This run uses the ASAP7 PDK with modified .lib files. The gates' delay, capacitance and power values were changed, so the results differ from those of the original ASAP7. The other PDK files (.lef, .gds, wire RC) are unchanged.

===== src/rtl/rv32_pkg.sv =====
// Shared RV32I definitions for the MEM stage: data width, funct3 access
// encodings, the access FSM state type and funct3 legality helpers.
package rv32_pkg;

    localparam int XLEN = 32;

    localparam logic [2:0] F3_B  = 3'b000;
    localparam logic [2:0] F3_H  = 3'b001;
    localparam logic [2:0] F3_W  = 3'b010;
    localparam logic [2:0] F3_BU = 3'b100;
    localparam logic [2:0] F3_HU = 3'b101;

    typedef enum logic [1:0] {
        ST_IDLE = 2'b00,
        ST_REQ  = 2'b01,
        ST_WAIT = 2'b10
    } mau_state_e;

    // Stores only have signed encodings; unsigned widths are load-only.
    function automatic logic f3_legal(input logic is_store, input logic [2:0] f3);
        logic ok;
        ok = 1'b0;
        case (f3)
            F3_B, F3_H, F3_W: ok = 1'b1;
            F3_BU, F3_HU:     ok = ~is_store;
            default:          ok = 1'b0;
        endcase
        return ok;
    endfunction

    // Halfwords need an even address, words a 4-byte aligned one.
    function automatic logic f3_misaligned(input logic [2:0] f3, input logic [1:0] a);
        logic bad;
        bad = 1'b0;
        case (f3)
            F3_H, F3_HU: bad = a[0];
            F3_W:        bad = (a != 2'b00);
            default:     bad = 1'b0;
        endcase
        return bad;
    endfunction

endpackage


===== src/rtl/mem_access_unit_load_align.sv =====
// Load alignment: picks the addressed byte/halfword out of the bus word and
// sign- or zero-extends it to XLEN according to funct3.
module load_align
    import rv32_pkg::*;
(
    input  logic [XLEN-1:0] i_rdata,
    input  logic [1:0]      i_addr_lo,
    input  logic [2:0]      i_funct3,
    output logic [XLEN-1:0] o_data
);

    logic [7:0]  w_byte;
    logic [15:0] w_half;

    // Lane selection of the addressed byte and halfword.
    always_comb begin
        w_byte = 8'h00;
        case (i_addr_lo)
            2'b00:   w_byte = i_rdata[7:0];
            2'b01:   w_byte = i_rdata[15:8];
            2'b10:   w_byte = i_rdata[23:16];
            2'b11:   w_byte = i_rdata[31:24];
            default: w_byte = 8'h00;
        endcase
        if (i_addr_lo[1]) begin
            w_half = i_rdata[31:16];
        end else begin
            w_half = i_rdata[15:0];
        end
    end

    // Width/sign extension of the selected lane.
    always_comb begin
        o_data = i_rdata;
        case (i_funct3)
            F3_B:    o_data = {{24{w_byte[7]}}, w_byte};
            F3_H:    o_data = {{16{w_half[15]}}, w_half};
            F3_BU:   o_data = {24'h000000, w_byte};
            F3_HU:   o_data = {16'h0000, w_half};
            F3_W:    o_data = i_rdata;
            default: o_data = i_rdata;
        endcase
    end

endmodule


===== src/rtl/mem_access_unit.sv =====
// MEM stage of the RV32I pipeline: issues loads/stores on a req/gnt/rvalid
// data bus, steers store lanes, aligns load data, flags misaligned/illegal
// accesses and aborts accesses that see no bus response in time. Responses
// are presented in the same cycle the bus completes, so the result outputs
// are combinational on top of the registered FSM state.
module mem_access_unit
    import rv32_pkg::*;
#(
    parameter int TIMEOUT_CYCLES = 16
)
(
    input  logic             clk,
    input  logic             rst_n,
    input  logic             ex_valid,
    input  logic [XLEN-1:0]  ex_alu_result,
    input  logic [XLEN-1:0]  ex_rs2_data,
    input  logic [4:0]       ex_rd,
    input  logic             ex_regwrite,
    input  logic             ex_memtoreg,
    input  logic             ex_memread,
    input  logic             ex_memwrite,
    input  logic [2:0]       ex_funct3,
    output logic [XLEN-1:0]  mem_mem_data,
    output logic [XLEN-1:0]  mem_alu_result,
    output logic [4:0]       mem_rd,
    output logic             mem_regwrite,
    output logic             mem_memtoreg,
    output logic             mem_stall,
    output logic             mem_excp,
    output logic             mem_bus_err,
    output logic             dmem_req,
    output logic             dmem_we,
    output logic [XLEN-1:0]  dmem_addr,
    output logic [XLEN-1:0]  dmem_wdata,
    output logic [3:0]       dmem_wstrb,
    input  logic             dmem_gnt,
    input  logic             dmem_rvalid,
    input  logic [XLEN-1:0]  dmem_rdata
);

    localparam int CW = (TIMEOUT_CYCLES > 2) ? $clog2(TIMEOUT_CYCLES) : 1;
    localparam logic [CW-1:0] CNT_LAST = CW'(TIMEOUT_CYCLES - 1);

    mau_state_e      r_state;
    mau_state_e      w_next;
    logic [CW-1:0]   r_cnt;

    logic            w_op;
    logic            w_store;
    logic            w_bad;
    logic            w_go;
    logic            w_timeout;
    logic            w_req;
    logic            w_complete;
    logic            w_abort;
    logic            w_cnt_clr;
    logic            w_cnt_inc;
    logic [XLEN-1:0] w_load_data;
    logic [XLEN-1:0] w_wdata;
    logic [3:0]      w_wstrb;

    assign w_op      = ex_valid & (ex_memread | ex_memwrite);
    assign w_store   = ex_memwrite;
    assign w_bad     = w_op & (~f3_legal(w_store, ex_funct3) |
                               f3_misaligned(ex_funct3, ex_alu_result[1:0]));
    assign w_go      = w_op & ~w_bad;
    assign w_timeout = (r_cnt == CNT_LAST);

    load_align u_load_align (
        .i_rdata   (dmem_rdata),
        .i_addr_lo (ex_alu_result[1:0]),
        .i_funct3  (ex_funct3),
        .o_data    (w_load_data)
    );

    // FSM state register.
    always_ff @(posedge clk or negedge rst_n) begin
        if (!rst_n) begin
            r_state <= ST_IDLE;
        end else begin
            r_state <= w_next;
        end
    end

    // Timeout counter: restarts when an access leaves IDLE, counts REQ/WAIT cycles.
    always_ff @(posedge clk or negedge rst_n) begin
        if (!rst_n) begin
            r_cnt <= '0;
        end else if (w_cnt_clr) begin
            r_cnt <= '0;
        end else if (w_cnt_inc) begin
            r_cnt <= r_cnt + 1'b1;
        end else begin
            r_cnt <= r_cnt;
        end
    end

    // Next-state, request and completion/abort decode.
    always_comb begin
        w_next     = r_state;
        w_req      = 1'b0;
        w_complete = 1'b0;
        w_abort    = 1'b0;
        w_cnt_clr  = 1'b0;
        w_cnt_inc  = 1'b0;
        case (r_state)
            ST_IDLE: begin
                if (w_go) begin
                    w_req = 1'b1;
                    if (dmem_gnt) begin
                        if (w_store || dmem_rvalid) begin
                            w_complete = 1'b1;
                            w_next     = ST_IDLE;
                        end else begin
                            w_next    = ST_WAIT;
                            w_cnt_clr = 1'b1;
                        end
                    end else begin
                        w_next    = ST_REQ;
                        w_cnt_clr = 1'b1;
                    end
                end else begin
                    w_next = ST_IDLE;
                end
            end
            ST_REQ: begin
                w_cnt_inc = 1'b1;
                if (!w_go) begin
                    w_next = ST_IDLE;
                end else if (dmem_gnt) begin
                    w_req = 1'b1;
                    if (w_store || dmem_rvalid) begin
                        w_complete = 1'b1;
                        w_next     = ST_IDLE;
                    end else begin
                        w_next = ST_WAIT;
                    end
                end else if (w_timeout) begin
                    w_abort = 1'b1;
                    w_next  = ST_IDLE;
                end else begin
                    w_req  = 1'b1;
                    w_next = ST_REQ;
                end
            end
            ST_WAIT: begin
                w_cnt_inc = 1'b1;
                if (!w_go) begin
                    w_next = ST_IDLE;
                end else if (dmem_rvalid) begin
                    w_complete = 1'b1;
                    w_next     = ST_IDLE;
                end else if (w_timeout) begin
                    w_abort = 1'b1;
                    w_next  = ST_IDLE;
                end else begin
                    w_next = ST_WAIT;
                end
            end
            default: begin
                w_next = ST_IDLE;
            end
        endcase
    end

    // Store lane steering: replicate the datum across lanes, enable only the addressed bytes.
    always_comb begin
        w_wdata = ex_rs2_data;
        w_wstrb = 4'b0000;
        case (ex_funct3)
            F3_B: begin
                w_wdata = {4{ex_rs2_data[7:0]}};
                w_wstrb = 4'b0001 << ex_alu_result[1:0];
            end
            F3_H: begin
                w_wdata = {2{ex_rs2_data[15:0]}};
                w_wstrb = 4'b0011 << {ex_alu_result[1], 1'b0};
            end
            F3_W: begin
                w_wdata = ex_rs2_data;
                w_wstrb = 4'b1111;
            end
            default: begin
                w_wdata = ex_rs2_data;
                w_wstrb = 4'b0000;
            end
        endcase
        if (!(w_store && w_go)) begin
            w_wstrb = 4'b0000;
        end else begin
            w_wstrb = w_wstrb;
        end
    end

    // Output drive; everything is forced low while rst_n is asserted.
    always_comb begin
        mem_stall      = rst_n & w_op & ~w_bad & ~w_complete & ~w_abort;
        mem_excp       = rst_n & w_bad;
        mem_bus_err    = rst_n & w_abort;
        mem_regwrite   = rst_n & ex_valid & ex_regwrite & (~w_op | w_complete);
        dmem_req       = rst_n & w_req;
        dmem_we        = rst_n & w_store;
        dmem_wstrb     = rst_n ? w_wstrb : 4'b0000;
        dmem_wdata     = rst_n ? w_wdata : 32'h0000_0000;
        dmem_addr      = rst_n ? {ex_alu_result[31:2], 2'b00} : 32'h0000_0000;
        mem_alu_result = rst_n ? ex_alu_result : 32'h0000_0000;
        mem_rd         = rst_n ? ex_rd : 5'd0;
        mem_memtoreg   = rst_n & ex_memtoreg;
        if (rst_n && w_complete && !w_store) begin
            mem_mem_data = w_load_data;
        end else begin
            mem_mem_data = 32'h0000_0000;
        end
    end

endmodule

===== config.mk =====
export PLATFORM = asap7
export DESIGN_NAME = mem_access_unit
export DESIGN_NICKNAME = d
export VERILOG_FILES = /design/src/rtl/rv32_pkg.sv /design/src/rtl/mem_access_unit_load_align.sv /design/src/rtl/mem_access_unit.sv
export SDC_FILE = /design/constraint.sdc
export NUM_CORES = 1
export LEC_CHECK = 0
export BC_NLDM_LIB_FILES = /design/modified/asap7sc7p5t_AO_RVT_FF_nldm_211120.lib /design/modified/asap7sc7p5t_INVBUF_RVT_FF_nldm_220122.lib /design/modified/asap7sc7p5t_OA_RVT_FF_nldm_211120.lib /design/modified/asap7sc7p5t_SIMPLE_RVT_FF_nldm_211120.lib /design/modified/asap7sc7p5t_SEQ_RVT_FF_nldm_220123.lib
export BUFFER_PORTS_ARGS = -buffer_cell BUFx2_ASAP7_75t_R
export CAP_MARGIN = 10
export CORE_MARGIN = 0.75
export CORE_UTILIZATION = 43
export CORNER = BC
export CTS_CLUSTER_DIAMETER = 15
export CTS_CLUSTER_SIZE = 24
export DETAILED_ROUTE_END_ITERATION = 10
export GPL_TIMING_DRIVEN = 0
export PLACE_DENSITY_LB_ADDON = 0.12
export SLEW_MARGIN = 5
export SYNTH_ARGS = -nofsm -noshare
export SYNTH_HDL_FRONTEND = slang
export SYNTH_SLANG_ARGS = --single-unit

===== constraint.sdc =====
# times in ps, capacitances in fF
create_clock -name clk -period 530 [get_ports clk]
set_input_delay 79.5 -clock clk [delete_from_list [all_inputs] [get_ports clk]]
set_output_delay 79.5 -clock clk [all_outputs]
set_load 1 [all_outputs]

===== asap7_excerpts/config.mk =====
# Excerpt of asap7/config.mk
# A value set with ?= is a default, which the design's own settings replace.
export DONT_USE_CELLS          = *x1p*_ASAP7* *xp*_ASAP7*
export DONT_USE_CELLS          += SDF* ICG*
export PLACE_DENSITY ?= 0.60
export MIN_ROUTING_LAYER       ?= M2
export MIN_CLK_ROUTING_LAYER   ?= M4
export MAX_ROUTING_LAYER       ?= M7

===== asap7_excerpts/tech.lef =====
# Excerpt of asap7/lef/asap7_tech_1x_201209.lef
LAYER M1
  TYPE ROUTING ;
  DIRECTION VERTICAL ;
  PITCH 0.036 ;
  WIDTH 0.018 ;
END M1
LAYER M2
  TYPE ROUTING ;
  DIRECTION HORIZONTAL ;
  WIDTH 0.018 ;
  PITCH 0.045 0.036 ;
END M2
LAYER M3
  TYPE ROUTING ;
  DIRECTION VERTICAL ;
  PITCH 0.036 ;
  WIDTH 0.018 ;
END M3
LAYER M4
  TYPE ROUTING ;
  DIRECTION HORIZONTAL ;
  PITCH 0.048 ;
  WIDTH 0.024 ;
END M4
LAYER M5
  TYPE ROUTING ;
  DIRECTION VERTICAL ;
  PITCH 0.048 ;
  WIDTH 0.024 ;
END M5
LAYER M6
  TYPE ROUTING ;
  DIRECTION HORIZONTAL ;
  PITCH 0.064 ;
  WIDTH 0.032 ;
END M6
LAYER M7
  TYPE ROUTING ;
  DIRECTION VERTICAL ;
  PITCH 0.064 ;
  WIDTH 0.032 ;
  TYPE ROUTING ;
  DIRECTION VERTICAL ;
END M7
# Excerpt of asap7/lef/asap7sc7p5t_28_R_1x_220121a.lef
SITE asap7sc7p5t
  CLASS CORE ;
  SIZE 0.054 BY 0.270 ;
END asap7sc7p5t

===== asap7_excerpts/setRC.tcl =====
# Excerpt of asap7/setRC.tcl
# kohm/um and fF/um, for estimates until the routed wires are extracted.
set_layer_rc -layer M2 -resistance 4.62311E-02 -capacitance 1.84542E-01
set_layer_rc -layer M3 -resistance 3.63251E-02 -capacitance 1.53955E-01
set_layer_rc -layer M4 -resistance 2.03083E-02 -capacitance 1.89434E-01
set_layer_rc -layer M5 -resistance 1.93005E-02 -capacitance 1.71593E-01
set_layer_rc -layer M6 -resistance 1.18619E-02 -capacitance 1.76146E-01
set_layer_rc -layer M7 -resistance 1.25311E-02 -capacitance 1.47030E-01
set_wire_rc -signal -resistance 3.23151E-02 -capacitance 1.73323E-01
set_wire_rc -clock -resistance 5.13971E-02 -capacitance 1.44549E-01

===== asap7_excerpts/modified/cells.lib =====
/* modified .lib: these are not the original PDK's values */
/* An excerpt, not the whole library; the values are the modified ones that the flow read. Cells:
   for some kinds of gate, the type with the most instances after synthesis of the first run. It
   also covers part of the worst setup path after synthesis of the first run. Some of that path's
   arcs have their delay table, with only the index points near the path's slews and loads. Where
   several tables fit an arc's edges, the slowest sets its delay; tables that set no delay on this
   path are left out. Further tables are examples, with their first few index points only. All files
   have the units and conditions of the first. Other cells, attributes and tables are omitted. */
/* /design/modified/asap7sc7p5t_AO_RVT_FF_nldm_211120.lib (modified) */
library (asap7sc7p5t_AO_RVT_FF_nldm_211120) {
  delay_model : table_lookup;
  capacitive_load_unit (1,ff);
  leakage_power_unit : "1pW";
  time_unit : "1ps";
  voltage_unit : "1V";
  nom_voltage : 0.77;
  lu_table_template (delay_template_7x7_x1) {
    variable_1 : input_net_transition;
    variable_2 : total_output_net_capacitance;
  }
  power_lut_template (power_template_7x7_x1) {
    variable_1 : input_transition_time;
    variable_2 : total_output_net_capacitance;
  }
  cell (AO21x1_ASAP7_75t_R) {
    area : 0.08748;
    leakage_power () {
      value : 103.339;
    }
    pin (Y) {
      direction : output;
      function : "(A1 * A2) + (B)";
      max_capacitance : 46.08;
      internal_power () {
        related_pin : "B";
        when : "(!A1 * !A2)";
        rise_power (power_template_7x7_x1) {
          index_1 ("5, 10, 20");
          index_2 ("0.72, 1.44");
          values ( \
            "0.164423, 0.172158", \
            "0.156528, 0.162893", \
            "0.151906, 0.157675" \
          );
        }
      }
    }
    pin (A1) {
      direction : input;
      capacitance : 0.514607;
    }
    pin (A2) {
      direction : input;
      capacitance : 0.526364;
    }
    pin (B) {
      direction : input;
      capacitance : 0.526604;
    }
  }
  cell (AOI211x1_ASAP7_75t_R) {
    area : 0.17496;
    pin (Y) {
      direction : output;
      function : "(!A1 * !B * !C) + (!A2 * !B * !C)";
      max_capacitance : 46.08;
      timing () {
        related_pin : "A2";
        timing_sense : negative_unate;
        timing_type : combinational;
        cell_fall (delay_template_7x7_x1) {
          index_1 ("5, 10, 20, 40");
          index_2 ("2.88, 5.76, 11.52");
          values ( \
            "25.237, 39.477, 67.8242", \
            "26.9049, 41.2865, 69.4504", \
            "30.6951, 44.9256, 73.1379", \
            "38.1879, 52.3467, 80.8667" \
          );
        }
      }
    }
    pin (A1) {
      direction : input;
      capacitance : 0.760089;
    }
    pin (A2) {
      direction : input;
      capacitance : 0.82751;
    }
    pin (B) {
      direction : input;
      capacitance : 0.809311;
    }
    pin (C) {
      direction : input;
      capacitance : 0.879534;
    }
  }
  cell (AOI21x1_ASAP7_75t_R) {
    area : 0.11664;
    pin (Y) {
      direction : output;
      function : "(!A1 * !B) + (!A2 * !B)";
      max_capacitance : 23.04;
      timing () {
        related_pin : "B";
        timing_sense : negative_unate;
        timing_type : combinational;
        when : "(A1 * !A2)";
        cell_rise (delay_template_7x7_x1) {
          index_1 ("5, 10, 20");
          index_2 ("0.36, 0.72, 1.44");
          values ( \
            "8.09616, 9.31633, 11.6485", \
            "9.90154, 11.1248, 13.484", \
            "12.4438, 14.0765, 17.0413" \
          );
        }
      }
    }
    pin (A1) {
      direction : input;
      capacitance : 1.02903;
    }
    pin (A2) {
      direction : input;
      capacitance : 0.904509;
    }
    pin (B) {
      direction : input;
      capacitance : 1.03054;
    }
  }
}
/* /design/modified/asap7sc7p5t_INVBUF_RVT_FF_nldm_220122.lib (modified) */
library (asap7sc7p5t_INVBUF_RVT_FF_nldm_211120) {
  lu_table_template (delay_template_7x7_x1) {
    variable_1 : input_net_transition;
    variable_2 : total_output_net_capacitance;
  }
  power_lut_template (power_template_7x7_x1) {
    variable_1 : input_transition_time;
    variable_2 : total_output_net_capacitance;
  }
  cell (BUFx2_ASAP7_75t_R) {
    area : 0.0729;
    leakage_power () {
      value : 158.301;
    }
    pin (Y) {
      direction : output;
      function : "A";
      max_capacitance : 92.16;
      internal_power () {
        related_pin : "A";
        rise_power (power_template_7x7_x1) {
          index_1 ("5, 10, 20");
          index_2 ("1.44, 2.88");
          values ( \
            "0.173486, 0.181404", \
            "0.168294, 0.175187", \
            "0.163884, 0.168701" \
          );
        }
      }
    }
    pin (A) {
      direction : input;
      capacitance : 0.571272;
    }
  }
  cell (BUFx6f_ASAP7_75t_R) {
    area : 0.1458;
    pin (Y) {
      direction : output;
      function : "A";
      max_capacitance : 184.32;
      timing () {
        related_pin : "A";
        timing_sense : positive_unate;
        timing_type : combinational;
        cell_fall (delay_template_7x7_x1) {
          index_1 ("5, 10, 20, 40, 80");
          index_2 ("2.88, 5.76");
          values ( \
            "15.0441, 17.148", \
            "17.241, 19.3295", \
            "21.2084, 23.3293", \
            "26.9026, 29.1411", \
            "34.8897, 37.324" \
          );
        }
      }
    }
    pin (A) {
      direction : input;
      capacitance : 1.31983;
    }
  }
  cell (INVx1_ASAP7_75t_R) {
    area : 0.04374;
    leakage_power () {
      value : 62.6231;
    }
    pin (Y) {
      direction : output;
      function : "!A";
      max_capacitance : 46.08;
      timing () {
        related_pin : "A";
        timing_sense : negative_unate;
        timing_type : combinational;
        cell_rise (delay_template_7x7_x1) {
          index_1 ("5, 10");
          index_2 ("0.72, 1.44, 2.88");
          values ( \
            "3.60364, 4.97388, 7.65702", \
            "4.62915, 6.14069, 8.81174" \
          );
        }
      }
    }
    pin (A) {
      direction : input;
      capacitance : 0.799948;
    }
  }
}
/* /design/modified/asap7sc7p5t_OA_RVT_FF_nldm_211120.lib (modified) */
library (asap7sc7p5t_OA_RVT_FF_nldm_211120) {
  lu_table_template (delay_template_7x7_x1) {
    variable_1 : input_net_transition;
    variable_2 : total_output_net_capacitance;
  }
  cell (OA21x2_ASAP7_75t_R) {
    area : 0.10206;
    leakage_power () {
      value : 153.911;
    }
    pin (Y) {
      direction : output;
      function : "(A1 * B) + (A2 * B)";
      max_capacitance : 92.16;
      timing () {
        related_pin : "A1";
        timing_sense : positive_unate;
        timing_type : combinational;
        cell_rise (delay_template_7x7_x1) {
          index_1 ("5, 10");
          index_2 ("1.44, 2.88, 5.76");
          values ( \
            "14.9911, 17.4166, 21.5714", \
            "16.3919, 18.818, 22.9695" \
          );
        }
      }
    }
    pin (A1) {
      direction : input;
      capacitance : 0.735845;
    }
    pin (A2) {
      direction : input;
      capacitance : 0.771703;
    }
    pin (B) {
      direction : input;
      capacitance : 0.757222;
    }
  }
}
/* /design/modified/asap7sc7p5t_SIMPLE_RVT_FF_nldm_211120.lib (modified) */
library (asap7sc7p5t_SIMPLE_RVT_FF_nldm_250407) {
  lu_table_template (delay_template_7x7) {
    variable_1 : input_net_transition;
    variable_2 : total_output_net_capacitance;
  }
  power_lut_template (power_template_7x7) {
    variable_1 : input_transition_time;
    variable_2 : total_output_net_capacitance;
  }
  cell (AND2x2_ASAP7_75t_R) {
    area : 0.08748;
    cell_leakage_power : 149.879;
    leakage_power () {
      value : 149.879;
    }
    pin (Y) {
      direction : output;
      function : "(A * B)";
      max_capacitance : 92.16;
      timing () {
        related_pin : "B";
        timing_sense : positive_unate;
        timing_type : combinational;
        cell_fall (delay_template_7x7) {
          index_1 ("5, 10");
          index_2 ("1.44, 2.88");
          values ( \
            "12.6758, 14.7171", \
            "14.1701, 16.2116" \
          );
        }
      }
      internal_power () {
        related_pin : "B";
        rise_power (power_template_7x7) {
          index_1 ("5, 10");
          index_2 ("1.44, 2.88");
          values ( \
            "0.640996, 0.662401", \
            "0.631304, 0.650014" \
          );
        }
      }
    }
    pin (A) {
      direction : input;
      capacitance : 0.520285;
    }
    pin (B) {
      direction : input;
      capacitance : 0.53085;
    }
  }
  cell (NAND2x1_ASAP7_75t_R) {
    area : 0.08748;
    cell_leakage_power : 118.297;
    leakage_power () {
      value : 118.297;
    }
    pin (Y) {
      direction : output;
      function : "(!A) + (!B)";
      max_capacitance : 46.08;
      timing () {
        related_pin : "A";
        timing_sense : negative_unate;
        timing_type : combinational;
        cell_rise (delay_template_7x7) {
          index_1 ("5, 10, 20");
          index_2 ("0.72, 1.44");
          values ( \
            "6.7468, 8.48876", \
            "8.17276, 9.92513", \
            "10.696, 12.7811" \
          );
        }
      }
    }
    pin (A) {
      direction : input;
      capacitance : 0.949502;
    }
    pin (B) {
      direction : input;
      capacitance : 0.950884;
    }
  }
  cell (NOR2x1_ASAP7_75t_R) {
    area : 0.08748;
    cell_leakage_power : 85.3236;
    leakage_power () {
      value : 85.3236;
    }
    pin (Y) {
      direction : output;
      function : "(!A * !B)";
      max_capacitance : 46.08;
      timing () {
        related_pin : "A";
        timing_sense : negative_unate;
        timing_type : combinational;
        cell_rise (delay_template_7x7) {
          index_1 ("5, 10, 20");
          index_2 ("0.72, 1.44");
          values ( \
            "7.07036, 9.03887", \
            "8.34035, 10.3717", \
            "9.97651, 12.3984" \
          );
        }
      }
    }
    pin (A) {
      direction : input;
      capacitance : 1.03497;
    }
    pin (B) {
      direction : input;
      capacitance : 1.04898;
    }
  }
  cell (OR2x2_ASAP7_75t_R) {
    area : 0.08748;
    cell_leakage_power : 231.754;
    leakage_power () {
      value : 231.754;
    }
    pin (Y) {
      direction : output;
      function : "(A) + (B)";
      max_capacitance : 92.16;
      timing () {
        related_pin : "A";
        timing_sense : positive_unate;
        timing_type : combinational;
        cell_rise (delay_template_7x7) {
          index_1 ("5, 10, 20");
          index_2 ("1.44, 2.88");
          values ( \
            "10.4271, 12.1465", \
            "11.5664, 13.2813", \
            "13.7137, 15.4286" \
          );
        }
      }
    }
    pin (A) {
      direction : input;
      capacitance : 0.551154;
    }
    pin (B) {
      direction : input;
      capacitance : 0.54916;
    }
  }
  cell (TIEHIx1_ASAP7_75t_R) {
    area : 0.04374;
    cell_leakage_power : 1.48754;
    leakage_power () {
      value : 1.48754;
    }
    pin (H) {
      direction : output;
      function : "1";
    }
  }
  cell (XOR2x2_ASAP7_75t_R) {
    area : 0.16038;
    cell_leakage_power : 212.922;
    leakage_power () {
      value : 212.922;
    }
    pin (Y) {
      direction : output;
      function : "(A * !B) + (!A * B)";
      max_capacitance : 92.16;
      timing () {
        related_pin : "A";
        timing_sense : non_unate;
        timing_type : combinational;
        cell_rise (delay_template_7x7) {
          index_1 ("5, 10, 20");
          index_2 ("1.44, 2.88");
          values ( \
            "20.4197, 22.705", \
            "21.7168, 24.0057", \
            "23.9726, 26.2635" \
          );
        }
      }
    }
    pin (A) {
      direction : input;
      capacitance : 1.1452;
    }
    pin (B) {
      direction : input;
      capacitance : 1.244;
    }
  }
}
/* /design/modified/asap7sc7p5t_SEQ_RVT_FF_nldm_220123.lib (modified) */
library (asap7sc7p5t_SEQ_RVT_FF_nldm_220123) {
  lu_table_template (delay_template_7x7) {
    variable_1 : input_net_transition;
    variable_2 : total_output_net_capacitance;
  }
  cell (DFFASRHQNx1_ASAP7_75t_R) {
    area : 0.37908;
    leakage_power () {
      value : 320.327;
    }
    pin (QN) {
      direction : output;
      function : "IQN";
      max_capacitance : 46.08;
      timing () {
        related_pin : "CLK";
        timing_sense : non_unate;
        timing_type : rising_edge;
        cell_rise (delay_template_7x7) {
          index_1 ("5, 10");
          index_2 ("0.72, 1.44, 2.88");
          values ( \
            "36.9439, 40.4758, 46.3054", \
            "38.459, 42.001, 47.8334" \
          );
        }
      }
    }
    pin (CLK) {
      direction : input;
      capacitance : 0.442774;
    }
    pin (D) {
      direction : input;
      capacitance : 0.548618;
    }
    pin (RESETN) {
      direction : input;
      capacitance : 0.70656;
    }
    pin (SETN) {
      direction : input;
      capacitance : 1.02472;
    }
    ff (IQN,IQNN) {
      clear : "!SETN";
      clocked_on : "CLK";
      next_state : "!D";
      preset : "!RESETN";
    }
  }
}

The following results are with the modified .lib, not the original.
# Word-level counts from Yosys, hierarchy flattened
# Cells that the tools add are included.
dict set report word_totals {
  ff_bits 6
  in_bits 113
  output_inout_bits 144
  elab_cells 102
}
dict set report classes {
  n_addsub 1
  n_eq_ne 10
  shifts 2
  muxes 48
  bitwise 24
  n_reduce_logical 15
}
# operator n
set op_table {}
lappend op_table {{$mux 32} 4}
lappend op_table {{$pmux 32 s4} 1}
lappend op_table {{$pmux 32 s2} 1}
lappend op_table {{$pmux 8 s4} 1}
lappend op_table {{$mux 1} 20}
lappend op_table {{$mux 16} 1}
lappend op_table {{$mux 2} 8}
lappend op_table {{$mux 4} 4}
lappend op_table {{$and 1x1->1} 15}
lappend op_table {{$pmux 4 s3} 1}
lappend op_table {{$pmux 1 s2} 5}
lappend op_table {{$reduce_or 2->1} 4}
lappend op_table {{$eq 2x2->1 const B} 3}
lappend op_table {{$eq 3x3->1 const B} 2}
lappend op_table {{$not 1->1} 6}
lappend op_table {{$pmux 2 s3} 1}
lappend op_table {{$mux 5} 1}
lappend op_table {{$add 4x1->4 const B} 1}
lappend op_table {{$eq 2x1->1 const B} 2}
lappend op_table {{$eq 4x4->1 const B} 1}
lappend op_table {{$logic_not 2->1} 2}
lappend op_table {{$reduce_bool 2->1} 2}
lappend op_table {{$shl 1x2->4 const A} 1}
lappend op_table {{$shl 2x2->4 const A} 1}
lappend op_table {{8 further kinds} 12}

# Depth between registers and ports, before layout
# Gate-level depths: netlist of the first run.
dict set report depth {
  depth_word 13
  ltp_mapped 7
  ltp_nobuf 5
}

# Modules after synthesis
# Synthesis of the first run repeated with hierarchy kept, for this count alone.
dict set report hier_totals {
  hier_cells 412
  area_unflattened_um2 40.576
}
# module instances cells_per_inst area_each_um2 seq_area_each_um2
set by_module_without_submodules {}
lappend by_module_without_submodules {mem_access_unit 1 291 28.970 2.274}
lappend by_module_without_submodules {load_align 1 121 11.606 0.000}

# Worst setup path after synthesis of the first run
# Ideal clock, no wire load.
dict set report synth_path {
  path_type {input to output}
  from {input ex_alu_result[1]}
  to {output mem_mem_data[26]}
  arrival_time_ps 225.8
  slack_ps 224.7
  stages 7
  n_path_buf 2
  cell_sequence {BUFx6f -> AND2x4 -> AOI21x1 -> AOI211x1 -> BUFx6f -> AO21x1 -> AND2x2}
}
dict set report synth_between {
  elab_chain_cells 11
  elab_cells_between_ends 19
}
# element line_no
set synth_lines {}
lappend synth_lines {{start: declaration} mem_access_unit.sv:15} ;# input logic [XLEN-1:0] ex_alu_result,
lappend synth_lines {{$reduce_bool 2->1} rv32_pkg.sv:37} ;# F3_W: bad = (a != 2'b00);
lappend synth_lines {{$pmux 1 s2} rv32_pkg.sv:35} ;# case (f3)
lappend synth_lines {{$or 1x1->1} mem_access_unit.sv:64} ;# assign w_bad = w_op & (~f3_legal(w_store, ex_funct3) |
lappend synth_lines {{$and 1x1->1} mem_access_unit.sv:64}
lappend synth_lines {{$not 1->1} mem_access_unit.sv:66} ;# assign w_go = w_op & ~w_bad;
lappend synth_lines {{$and 1x1->1} mem_access_unit.sv:66}
lappend synth_lines {{$mux 1, on equally long branches} {mem_access_unit.sv:128, mem_access_unit.sv:148}}
lappend synth_lines {{$pmux 1 s2} mem_access_unit.sv:106} ;# case (r_state)
lappend synth_lines {{$logic_and 1x1->1 (2 in a row)} mem_access_unit.sv:209} ;# if (rst_n && w_complete && !w_store) begin
lappend synth_lines {{$mux 32 (*)} mem_access_unit.sv:209}
lappend synth_lines {{end: declaration} mem_access_unit.sv:23} ;# output logic [XLEN-1:0] mem_mem_data,
# Every way passes the cells marked *; elsewhere a longest branch is shown, timed or not.

# Final worst setup path of the first run
dict set report layout_path {
  from {input ex_funct3[2]}
  to {output mem_mem_data[23]}
}
dict set report layout_between {
  elab_chain_cells 13
  elab_cells_between_ends 22
}
# element line_no
set layout_lines {}
lappend layout_lines {{start: declaration} mem_access_unit.sv:22} ;# input logic [2:0] ex_funct3,
lappend layout_lines {{$eq 3x2->1, or another cell as far along} {rv32_pkg.sv:23, rv32_pkg.sv:35}}
lappend layout_lines {{$reduce_or 3->1 or $reduce_or 2->1 (tied branches)} rv32_pkg.sv:23} ;# case (f3)
lappend layout_lines {{$pmux 1 s2} rv32_pkg.sv:23}
lappend layout_lines {{$not 1->1} mem_access_unit.sv:64}
lappend layout_lines {{$or 1x1->1} mem_access_unit.sv:64}
lappend layout_lines {{$and 1x1->1} mem_access_unit.sv:64}
lappend layout_lines {{$not 1->1} mem_access_unit.sv:66}
lappend layout_lines {{$and 1x1->1} mem_access_unit.sv:66}
lappend layout_lines {{$mux 1, on equally long branches} {mem_access_unit.sv:128, mem_access_unit.sv:148}}
lappend layout_lines {{$pmux 1 s2} mem_access_unit.sv:106}
lappend layout_lines {{$logic_and 1x1->1 (2 in a row)} mem_access_unit.sv:209}
lappend layout_lines {{$mux 32 (*)} mem_access_unit.sv:209}
# Marked as above.

# Use of the excerpt's cells after synthesis of the first run
# cell_type n area_um2
set synth_cell_usage {}
lappend synth_cell_usage {AND2x2 102 8.923}
lappend synth_cell_usage {BUFx2 54 3.937}
lappend synth_cell_usage {AO21x1 44 3.849}
lappend synth_cell_usage {INVx1 29 1.268}
lappend synth_cell_usage {OA21x2 27 2.756}
lappend synth_cell_usage {NOR2x1 13 1.137}
lappend synth_cell_usage {NAND2x1 11 0.962}
lappend synth_cell_usage {OR2x2 10 0.875}
lappend synth_cell_usage {DFFASRHQNx1 6 2.274}
lappend synth_cell_usage {BUFx6f 6 0.875}
lappend synth_cell_usage {XOR2x2 2 0.321}
lappend synth_cell_usage {AOI21x1 2 0.233}
lappend synth_cell_usage {AOI211x1 1 0.175}
lappend synth_cell_usage {TIEHIx1 1 0.044}
lappend synth_cell_usage {{other types (16)} 69 7.757}
lappend synth_cell_usage {{all cells} 377 35.386}

# Slew, load and delay along the worst setup path after synthesis of the first run
# Ideal clock, no wire load.
dict set report synth_path_start {
  path_type {input to output}
  port_arrival_ps 79.5
}
# cell_type arc edge_in_out input_transition_ps fanout output_load_fF arc_delay_ps out_arrival_ps
set synth_path_arcs {}
lappend synth_path_arcs {BUFx6f {A to Y} {fall to fall} 0.0 8 5.48 14.8 94.3}
lappend synth_path_arcs {AND2x4 {A to Y} {fall to fall} 10.3 1 1.03 13.3 107.6}
lappend synth_path_arcs {AOI21x1 {B to Y} {fall to rise} 4.5 2 1.34 11.1 118.7}
lappend synth_path_arcs {AOI211x1 {A2 to Y} {rise to fall} 16.1 8 5.00 39.8 158.5}
lappend synth_path_arcs {BUFx6f {A to Y} {fall to fall} 66.7 10 5.48 34.4 192.8}
lappend synth_path_arcs {AO21x1 {B to Y} {fall to fall} 13.2 1 0.53 19.9 212.7}
lappend synth_path_arcs {AND2x2 {B to Y} {fall to fall} 8.2 1 1.00 13.0 225.8}
dict set report synth_capture {
  arrival_time_ps 225.8
  t_required_ps 450.5
  slack_ps 224.7
}

The following results are with the modified .lib, not the original.
==> impl_metrics.csv, run 1 <==
group,metric,value,unit
yosys,synth_area,35.4,um^2
power_and_ir_drop,peakVddDrop,572,uV
die,initial_core_util,44.0,%
setup_path,critPathMaxFanout,10,
timing,timing.final.crit_share,66.0,%
clock_tree,htree_num_levels,1,
detailed_routing,drt_iter0_drc,39,
setup_path,cp-start-kind,"input pin",
timing,period_needed,350,ps
power_and_ir_drop,sequentialPowerShare,12.5,%
power_and_ir_drop,swShare,39.8,%
timing,holdWs,48.5,ps
die,dieArea,112,um^2
setup_path,worstPathRequired,451,ps
yosys,ys_seq_area_share,6.43,%
final_layout,layout-drive-gt1-share,76.1,%
detailed_routing,drc_errors,0,
clock_tree,clock_path_buffers,2,
detailed_routing,antenna_left,0,
place,place.port_buffers,251,
power_and_ir_drop,switchingPower,0.0593,mW
timing,worst_pin_slew,87.8,ps
clock_tree,cts_tree,"done",
timing,finClkSkew,1.60,ps
power_and_ir_drop,power.density,2660,mW/mm^2
detailed_routing,wl_per_cell,1.85,um
global_routing,grt_pass1_vias,4180,
timing,slew_viol_final,0,
clock_tree,clockRootBuffer,"BUFx2",
global_routing,grt-busiest-layer,"M3",
run_status,status,"complete, no violations",
clock_tree,holdBufCountCts,0,
final_layout,syn2layout_area_growth,58.5,%
yosys,ys_async_sr_fraction,100,%
power_and_ir_drop,pwr-share-comb,79.8,%
timing,relSlewSlack,72.6,%
setup_path,cp.arrival,271,ps
clock_tree,clock_sinks,6,
final_layout,nNetsFinal,752,
global_routing,grt_use_total,13.6,%
place,place.gp.congestion,0.592,
power_and_ir_drop,leakage,63.9,nW
global_routing,use_m4,5.04,%
run,max_cap_violations,0,
yosys,synth.ff_latch_count,6,
detailed_routing,dr.pass1.iters,2,
timing,hold_violations,0,
yosys,synthFlopType,"DFFASRHQNx1",
yosys,synth_cell_types,30,
clock_tree,cts_made_buffers,3,
timing,finalSetupTns,0,ps
clock_tree,cts_resized,0,
global_routing,m3_usage,28.6,%
yosys,avgSynthCellArea,0.0939,um^2
power_and_ir_drop,p_int,0.0897,mW
clock_tree,clk_pin_slew,12,ps
timing,final-setup-viol-count,0,
global_routing,grt_pass1_wl,1970,um
clock_tree,postCtsSetupRepairBufs,0,
detailed_routing,detailroute.via_count,4368,
die,core_area,80.4,um^2
power_and_ir_drop,clkPwrFrac,7.7,%
place,dp_hpwl,1130,um
die,die_width,10.6,um
detailed_routing,wirelength,1300,um
die,io_pins,257,
setup_path,worst_setup_path_end_kind,"output pin",
detailed_routing,viasPerCell,6.21,
yosys,syn_inst,377,
setup_path,path_class,"in2out",
timing,max_freq,2.86,GHz
global_routing,gr-usage-m2,27.2,%
die,die_y,10.6,um
final_layout,diodes,0,
global_routing,grt_max_degree,12,
min_path,hold_class,"in2async",
yosys,ys.warnings.count,1,
global_routing,grt_overflow,0,
clock_tree,clk_latency,34,ps
timing,grt_setup_unrepaired,"false",
die,row_count,33,
layout by cell type, fill, tap and decap left out:
master | netlist | final
OR5x1 | 1 | 1
NOR2x1 | 13 | 13
NAND3x1 | 1 | 1
TIEHIx1 | 1 | 6
BUFx6f | 6 | 6
INVx1 | 29 | 29
OA21x2 | 27 | 27
AND3x1 | 8 | 8
AOI21x1 | 2 | 2
AND4x2 | 1 | 1
AOI211x1 | 1 | 1
BUFx3 | 1 | 1
AO32x1 | 3 | 3
XNOR2x2 | 1 | 1
AND2x2 | 102 | 102
BUFx2 | 54 | 308
OA211x2 | 25 | 25
OAI21x1 | 3 | 3
TIELOx1 | 1 | 2
AND4x1 | 4 | 4
OR4x1 | 1 | 1
AO22x1 | 8 | 8
DFFASRHQNx1 | 6 | 6
AO21x1 | 44 | 44
NAND2x1 | 11 | 11
OR3x1 | 7 | 7
OR2x2 | 10 | 10
AOI22x1 | 2 | 2
XOR2x2 | 2 | 2
AND2x4 | 2 | 2
state kept, by name, indices dropped and copies added, names as in the netlist:
register	flops
r_cnt	4
r_state	2
power groups by stage:
| stage | registers (mW) | logic (mW) | clock network [mW] |
|---|---|---|---|
| 6_report | 0.0186 | 0.119 | 0.0115 |
| 4_1_cts | 0.0187 | 0.119 | 0.0115 |
| 2_1_floorplan | 0.0185 | 0.0783 | 0 |
| 5_1_grt | 0.0190 | 0.124 | 0.0125 |
| 3_5_place_dp | 0.0189 | 0.118 | 0 |
| 3_3_place_gp | 0.0188 | 0.117 | 0 |
layout make-up:
| cell class | count | area (um^2) |
|---|---|---|
| fillers | 547 | 24.3 |
| multi-input cells | 279 | 26.9 |
| flip-flops and latches | 6 | 2.27 |
| plain buffers | 61 | 4.90 |
| tie cells | 8 | 0.350 |
| inverters | 29 | 1.27 |
| well taps | 66 | 1.92 |
| repair buffers | 251 | 18.3 |
| clock buffers | 3 | 0.219 |
critical path: stages:
cell and delay, ps:
BUFx2 22, OR2x2 14, BUFx2 26, AOI211x1 47, BUFx6f 33, AO21x1 16, AND2x2 13, BUFx2 17
metal layers:
metal	wire (um)	part of all wire (%)
M2	418	32
M3	600	46
M4	177	14
M5	103	7.9
M6	0	0
M7	0	0
path summary, 6_finish.rpt:
path	startpoint	to	slack [ps]	cells past startpoint
setup / recovery	ex_funct3[2]	mem_mem_data[23]	180	8
hold / removal	rst_n	r_cnt[0]	48	1
setup reg to reg	r_state[1]	r_cnt[2]	368	4
hold reg to reg	r_cnt[1]	r_cnt[1]	50	2
max in group asynchronous	rst_n	r_cnt[1]	472	1
min in group clk	r_cnt[1]	r_cnt[1]	50	2
cells by family after synthesis:
kind of cell / Yosys count / synth area share, %
AND/OR/NAND/NOR: 161 / 40.7
AO/OA/AOI/OAI: 115 / 33.8
buffers and inverters: 90 / 17.4
flip-flops: 6 / 6.43
XOR/XNOR: 3 / 1.36
other: 2 / 0.247
Yosys cell counts, drive strengths merged (5+ instances only):
cell type	number	area (um^2)
AND3	8	0.700
AO21	44	3.85
AO22	8	1.05
OR2	10	0.875
INV	29	1.27
DFFASRHQN	6	2.27
AND2	104	9.21
NOR2	13	1.14
BUF	61	4.90
OR3	7	0.612
OA21	27	2.76
AND4	5	0.525
NAND2	11	0.962
OA211	25	2.92
per-stage QoR:
stage / setup WS, ps / total power [mW] / std cells / instance area [um^2] / util, %
after floorplan: 225 / 0.0969 / 383 / 35.6 / -
after global placement: 183 / 0.136 / 700 / 55.9 / 69.5
after detailed placement: 184 / 0.137 / 700 / 55.9 / 69.5
after CTS: 184 / 0.149 / 703 / 56.1 / 69.8
after global routing: 176 / 0.155 / 703 / 56.1 / 69.8
final: 180 / 0.149 / 703 / 56.1 / 69.8
(Power assumes the default switching activity.)
==> run 2, diff against run 1 <==
--- a/config.mk
+++ b/config.mk
@@ -9,7 +9,7 @@
 export BUFFER_PORTS_ARGS = -buffer_cell BUFx2_ASAP7_75t_R
 export CAP_MARGIN = 10
 export CORE_MARGIN = 0.75
-export CORE_UTILIZATION = 43
+export CORE_UTILIZATION = 36
 export CORNER = BC
 export CTS_CLUSTER_DIAMETER = 15
 export CTS_CLUSTER_SIZE = 24
==> constraint.sdc (replaced) <==
# times in ps, capacitances in fF
create_clock -name clk -period 290 [get_ports clk]
set_input_delay 43.5 -clock clk [delete_from_list [all_inputs] [get_ports clk]]
set_output_delay 43.5 -clock clk [all_outputs]
set_load 1 [all_outputs]
The following results are with the modified .lib, not the original.
==> run 2 against run 1 <==
Compared with the run above:
- critical path depth decreased by 1
- routed wire length increased by 0.69%
- total power increased by 82%
- register-to-register slack got worse by 260 ps
- first-iteration DRC count increased by 69%
- largest cell class unchanged
- highest routed layer unchanged
- hold slack got worse by 36 ps
- die area increased by 17%
- via count increased by 0.43%
- final cell count increased by 1.0%
- non-clock buffer count increased by 1
- combinational power increased by 82%
==> impl_metrics.csv, run 2 (synthesized netlist as in run 1, its figures left out) <==
group,metric,value,unit
final_layout,fin_area,56.4,um^2
clock_tree,clockRootBuffer,"BUFx2",
setup_path,worstPathCellList,"INVx1 > AND2x2 > AO22x1 > AND4x2 > BUFx6f > OA21x2 > BUFx2",
final_layout,layout-drive-gt1-share,76.2,%
detailed_routing,drt_iter0_drc,66,
clock_tree,clock_sinks,6,
setup_path,cp.arrival,238,ps
die,initial_core_util,36.8,%
clock_tree,clk_latency,34,ps
setup_path,path_class,"reg2out",
power_and_ir_drop,peakVddDrop,1210,uV
clock_tree,clk_pin_slew,11,ps
timing,worst_pin_slew,89.5,ps
die,row_count,36,
die,dieArea,130,um^2
setup_path,r2r_cells,5,
final_layout,layoutNonFillerInstCount,710,
setup_path,path_delay_family,"flip-flops",
clock_tree,holdBufCountCts,0,
detailed_routing,dr.pass1.iters,4,
final_layout,final_cell_mix,"BUFx2 (308), AND2x2 (102), AO21x1 (44), INVx1 (29), OA21x2 (27)",
setup_path,worstPathRequired,247,ps
clock_tree,cts_tree,"done",
die,die_width,11.4,um
final_layout,largest_register,"r_cnt",
detailed_routing,wl_per_cell,1.84,um
global_routing,grt_use_total,11.7,%
detailed_routing,routed-wl-m3,606,um
run,max_cap_violations,0,
detailed_routing,wirelength,1310,um
detailed_routing,viasPerCell,6.18,
setup_path,critPathMaxFanout,10,
timing,holdWs,12.2,ps
timing,slew_viol_final,0,
power_and_ir_drop,finalPower,0.271,mW
setup_path,worst_setup_path_end_kind,"output pin",
global_routing,grt_pass1_wl,2040,um
detailed_routing,wl_m2,458,um
power_and_ir_drop,power.density,4820,mW/mm^2
timing,timing.final.crit_share,97.1,%
global_routing,grt_pass1_vias,4233,
detailed_routing,antenna_left,0,
die,core_area,96.1,um^2
detailed_routing,routed-wl-m4,149,um
timing,hold_violations,0,
global_routing,grt_overflow,0,
final_layout,final_common_cell,"BUFx2",
final_layout,syn2layout_area_growth,59.2,%
detailed_routing,drc_errors,0,
place,dp_hpwl,1150,um
timing,grt_setup_unrepaired,"false",
clock_tree,clock_path_buffers,2,
place,dp_slack,13.2,ps
timing,period_needed,281,ps
global_routing,grt_max_degree,12,
setup_path,cp-start-kind,"flop",
timing,final-setup-viol-count,0,
power_and_ir_drop,leakage,64.2,nW
detailed_routing,detailroute.via_count,4387,
place,place.gp.congestion,0.572,
place,place.port_buffers,251,
timing,relSlewSlack,72.0,%
place,place_area,56.0,um^2
setup_path,cp_num_buf_inv,3,
die,die_y,11.4,um
timing,max_freq,3.55,GHz
final_layout,largest_register_ffs,4,
final_layout,final_core_util,58.7,%
clock_tree,cts_made_buffers,3,
timing,finClkSkew,1.41,ps
clock_tree,htree_num_levels,1,
setup_path,cp.depth,7,
min_path,hold_class,"in2async",
place,dp.cells,706,
setup_path,cp_slowest_stage_delay,55,ps
run_status,status,"complete, no violations",
timing,finalSetupTns,0,ps
setup_path,crit_path_top_delay_cell,"DFFASRHQNx1",
final_layout,diodes,0,
final_layout,reg_top3,"r_cnt (4), r_state (2)",
timing,setup_slack,8.53,ps
final_layout,nNetsFinal,753,
die,io_pins,257,
## run 2: changes by cell type in the layout (fill, tap and decap cells not counted), sizes merged
cell / previous run / this run
BUF: 315 / 316
## run 2: worst paths after layout
kind	start	end	slack, ps
setup / recovery	r_state[1]	mem_mem_data[10]	9
hold / removal	rst_n	r_cnt[2]	12
setup reg to reg	r_state[1]	r_cnt[2]	113
hold reg to reg	r_cnt[1]	r_cnt[1]	50
max in group asynchronous	rst_n	r_state[1]	267
min in group clk	dmem_rvalid	r_state[1]	26
## run 2: layout make-up
cell class,instances,area (um^2)
fill,607,39.7
multi-input combinational,279,26.9
timing repair buffer,252,18.4
buffer,61,4.90
sequential,6,2.27
tap,72,2.10
inverter,29,1.27
tie,8,0.350
clock buffer,3,0.219
## run 2: per-layer routing
layer	track usage, %	vias up	share of wire [%]
M4	4.15	139	11
M1	-	1741	-
M6	0	0	0
M3	24.3	355	46
M5	4.52	0	7.1
M7	0	-	0
M2	23.5	2152	35
## run 2: timing repair
action	in CTS	in global routing
hold endpoints to repair	0	0
endpoints found under the setup margin	0	17
resized for setup	0	0
setup buffers	0	1
## run 2: report_power, final
part           internal [mW]  switching, mW  total [mW]
clock network         0.0105         0.0103      0.0208
logic                  0.129         0.0876       0.216
registers             0.0248        0.00947      0.0343
## run 2: worst register-to-register path, stage by stage (launching register included)
cell and delay [ps]:
DFFASRHQNx1 54, BUFx3 25, XNOR2x2 25, OR3x1 23
XOR2x2 24, AND2x2 12
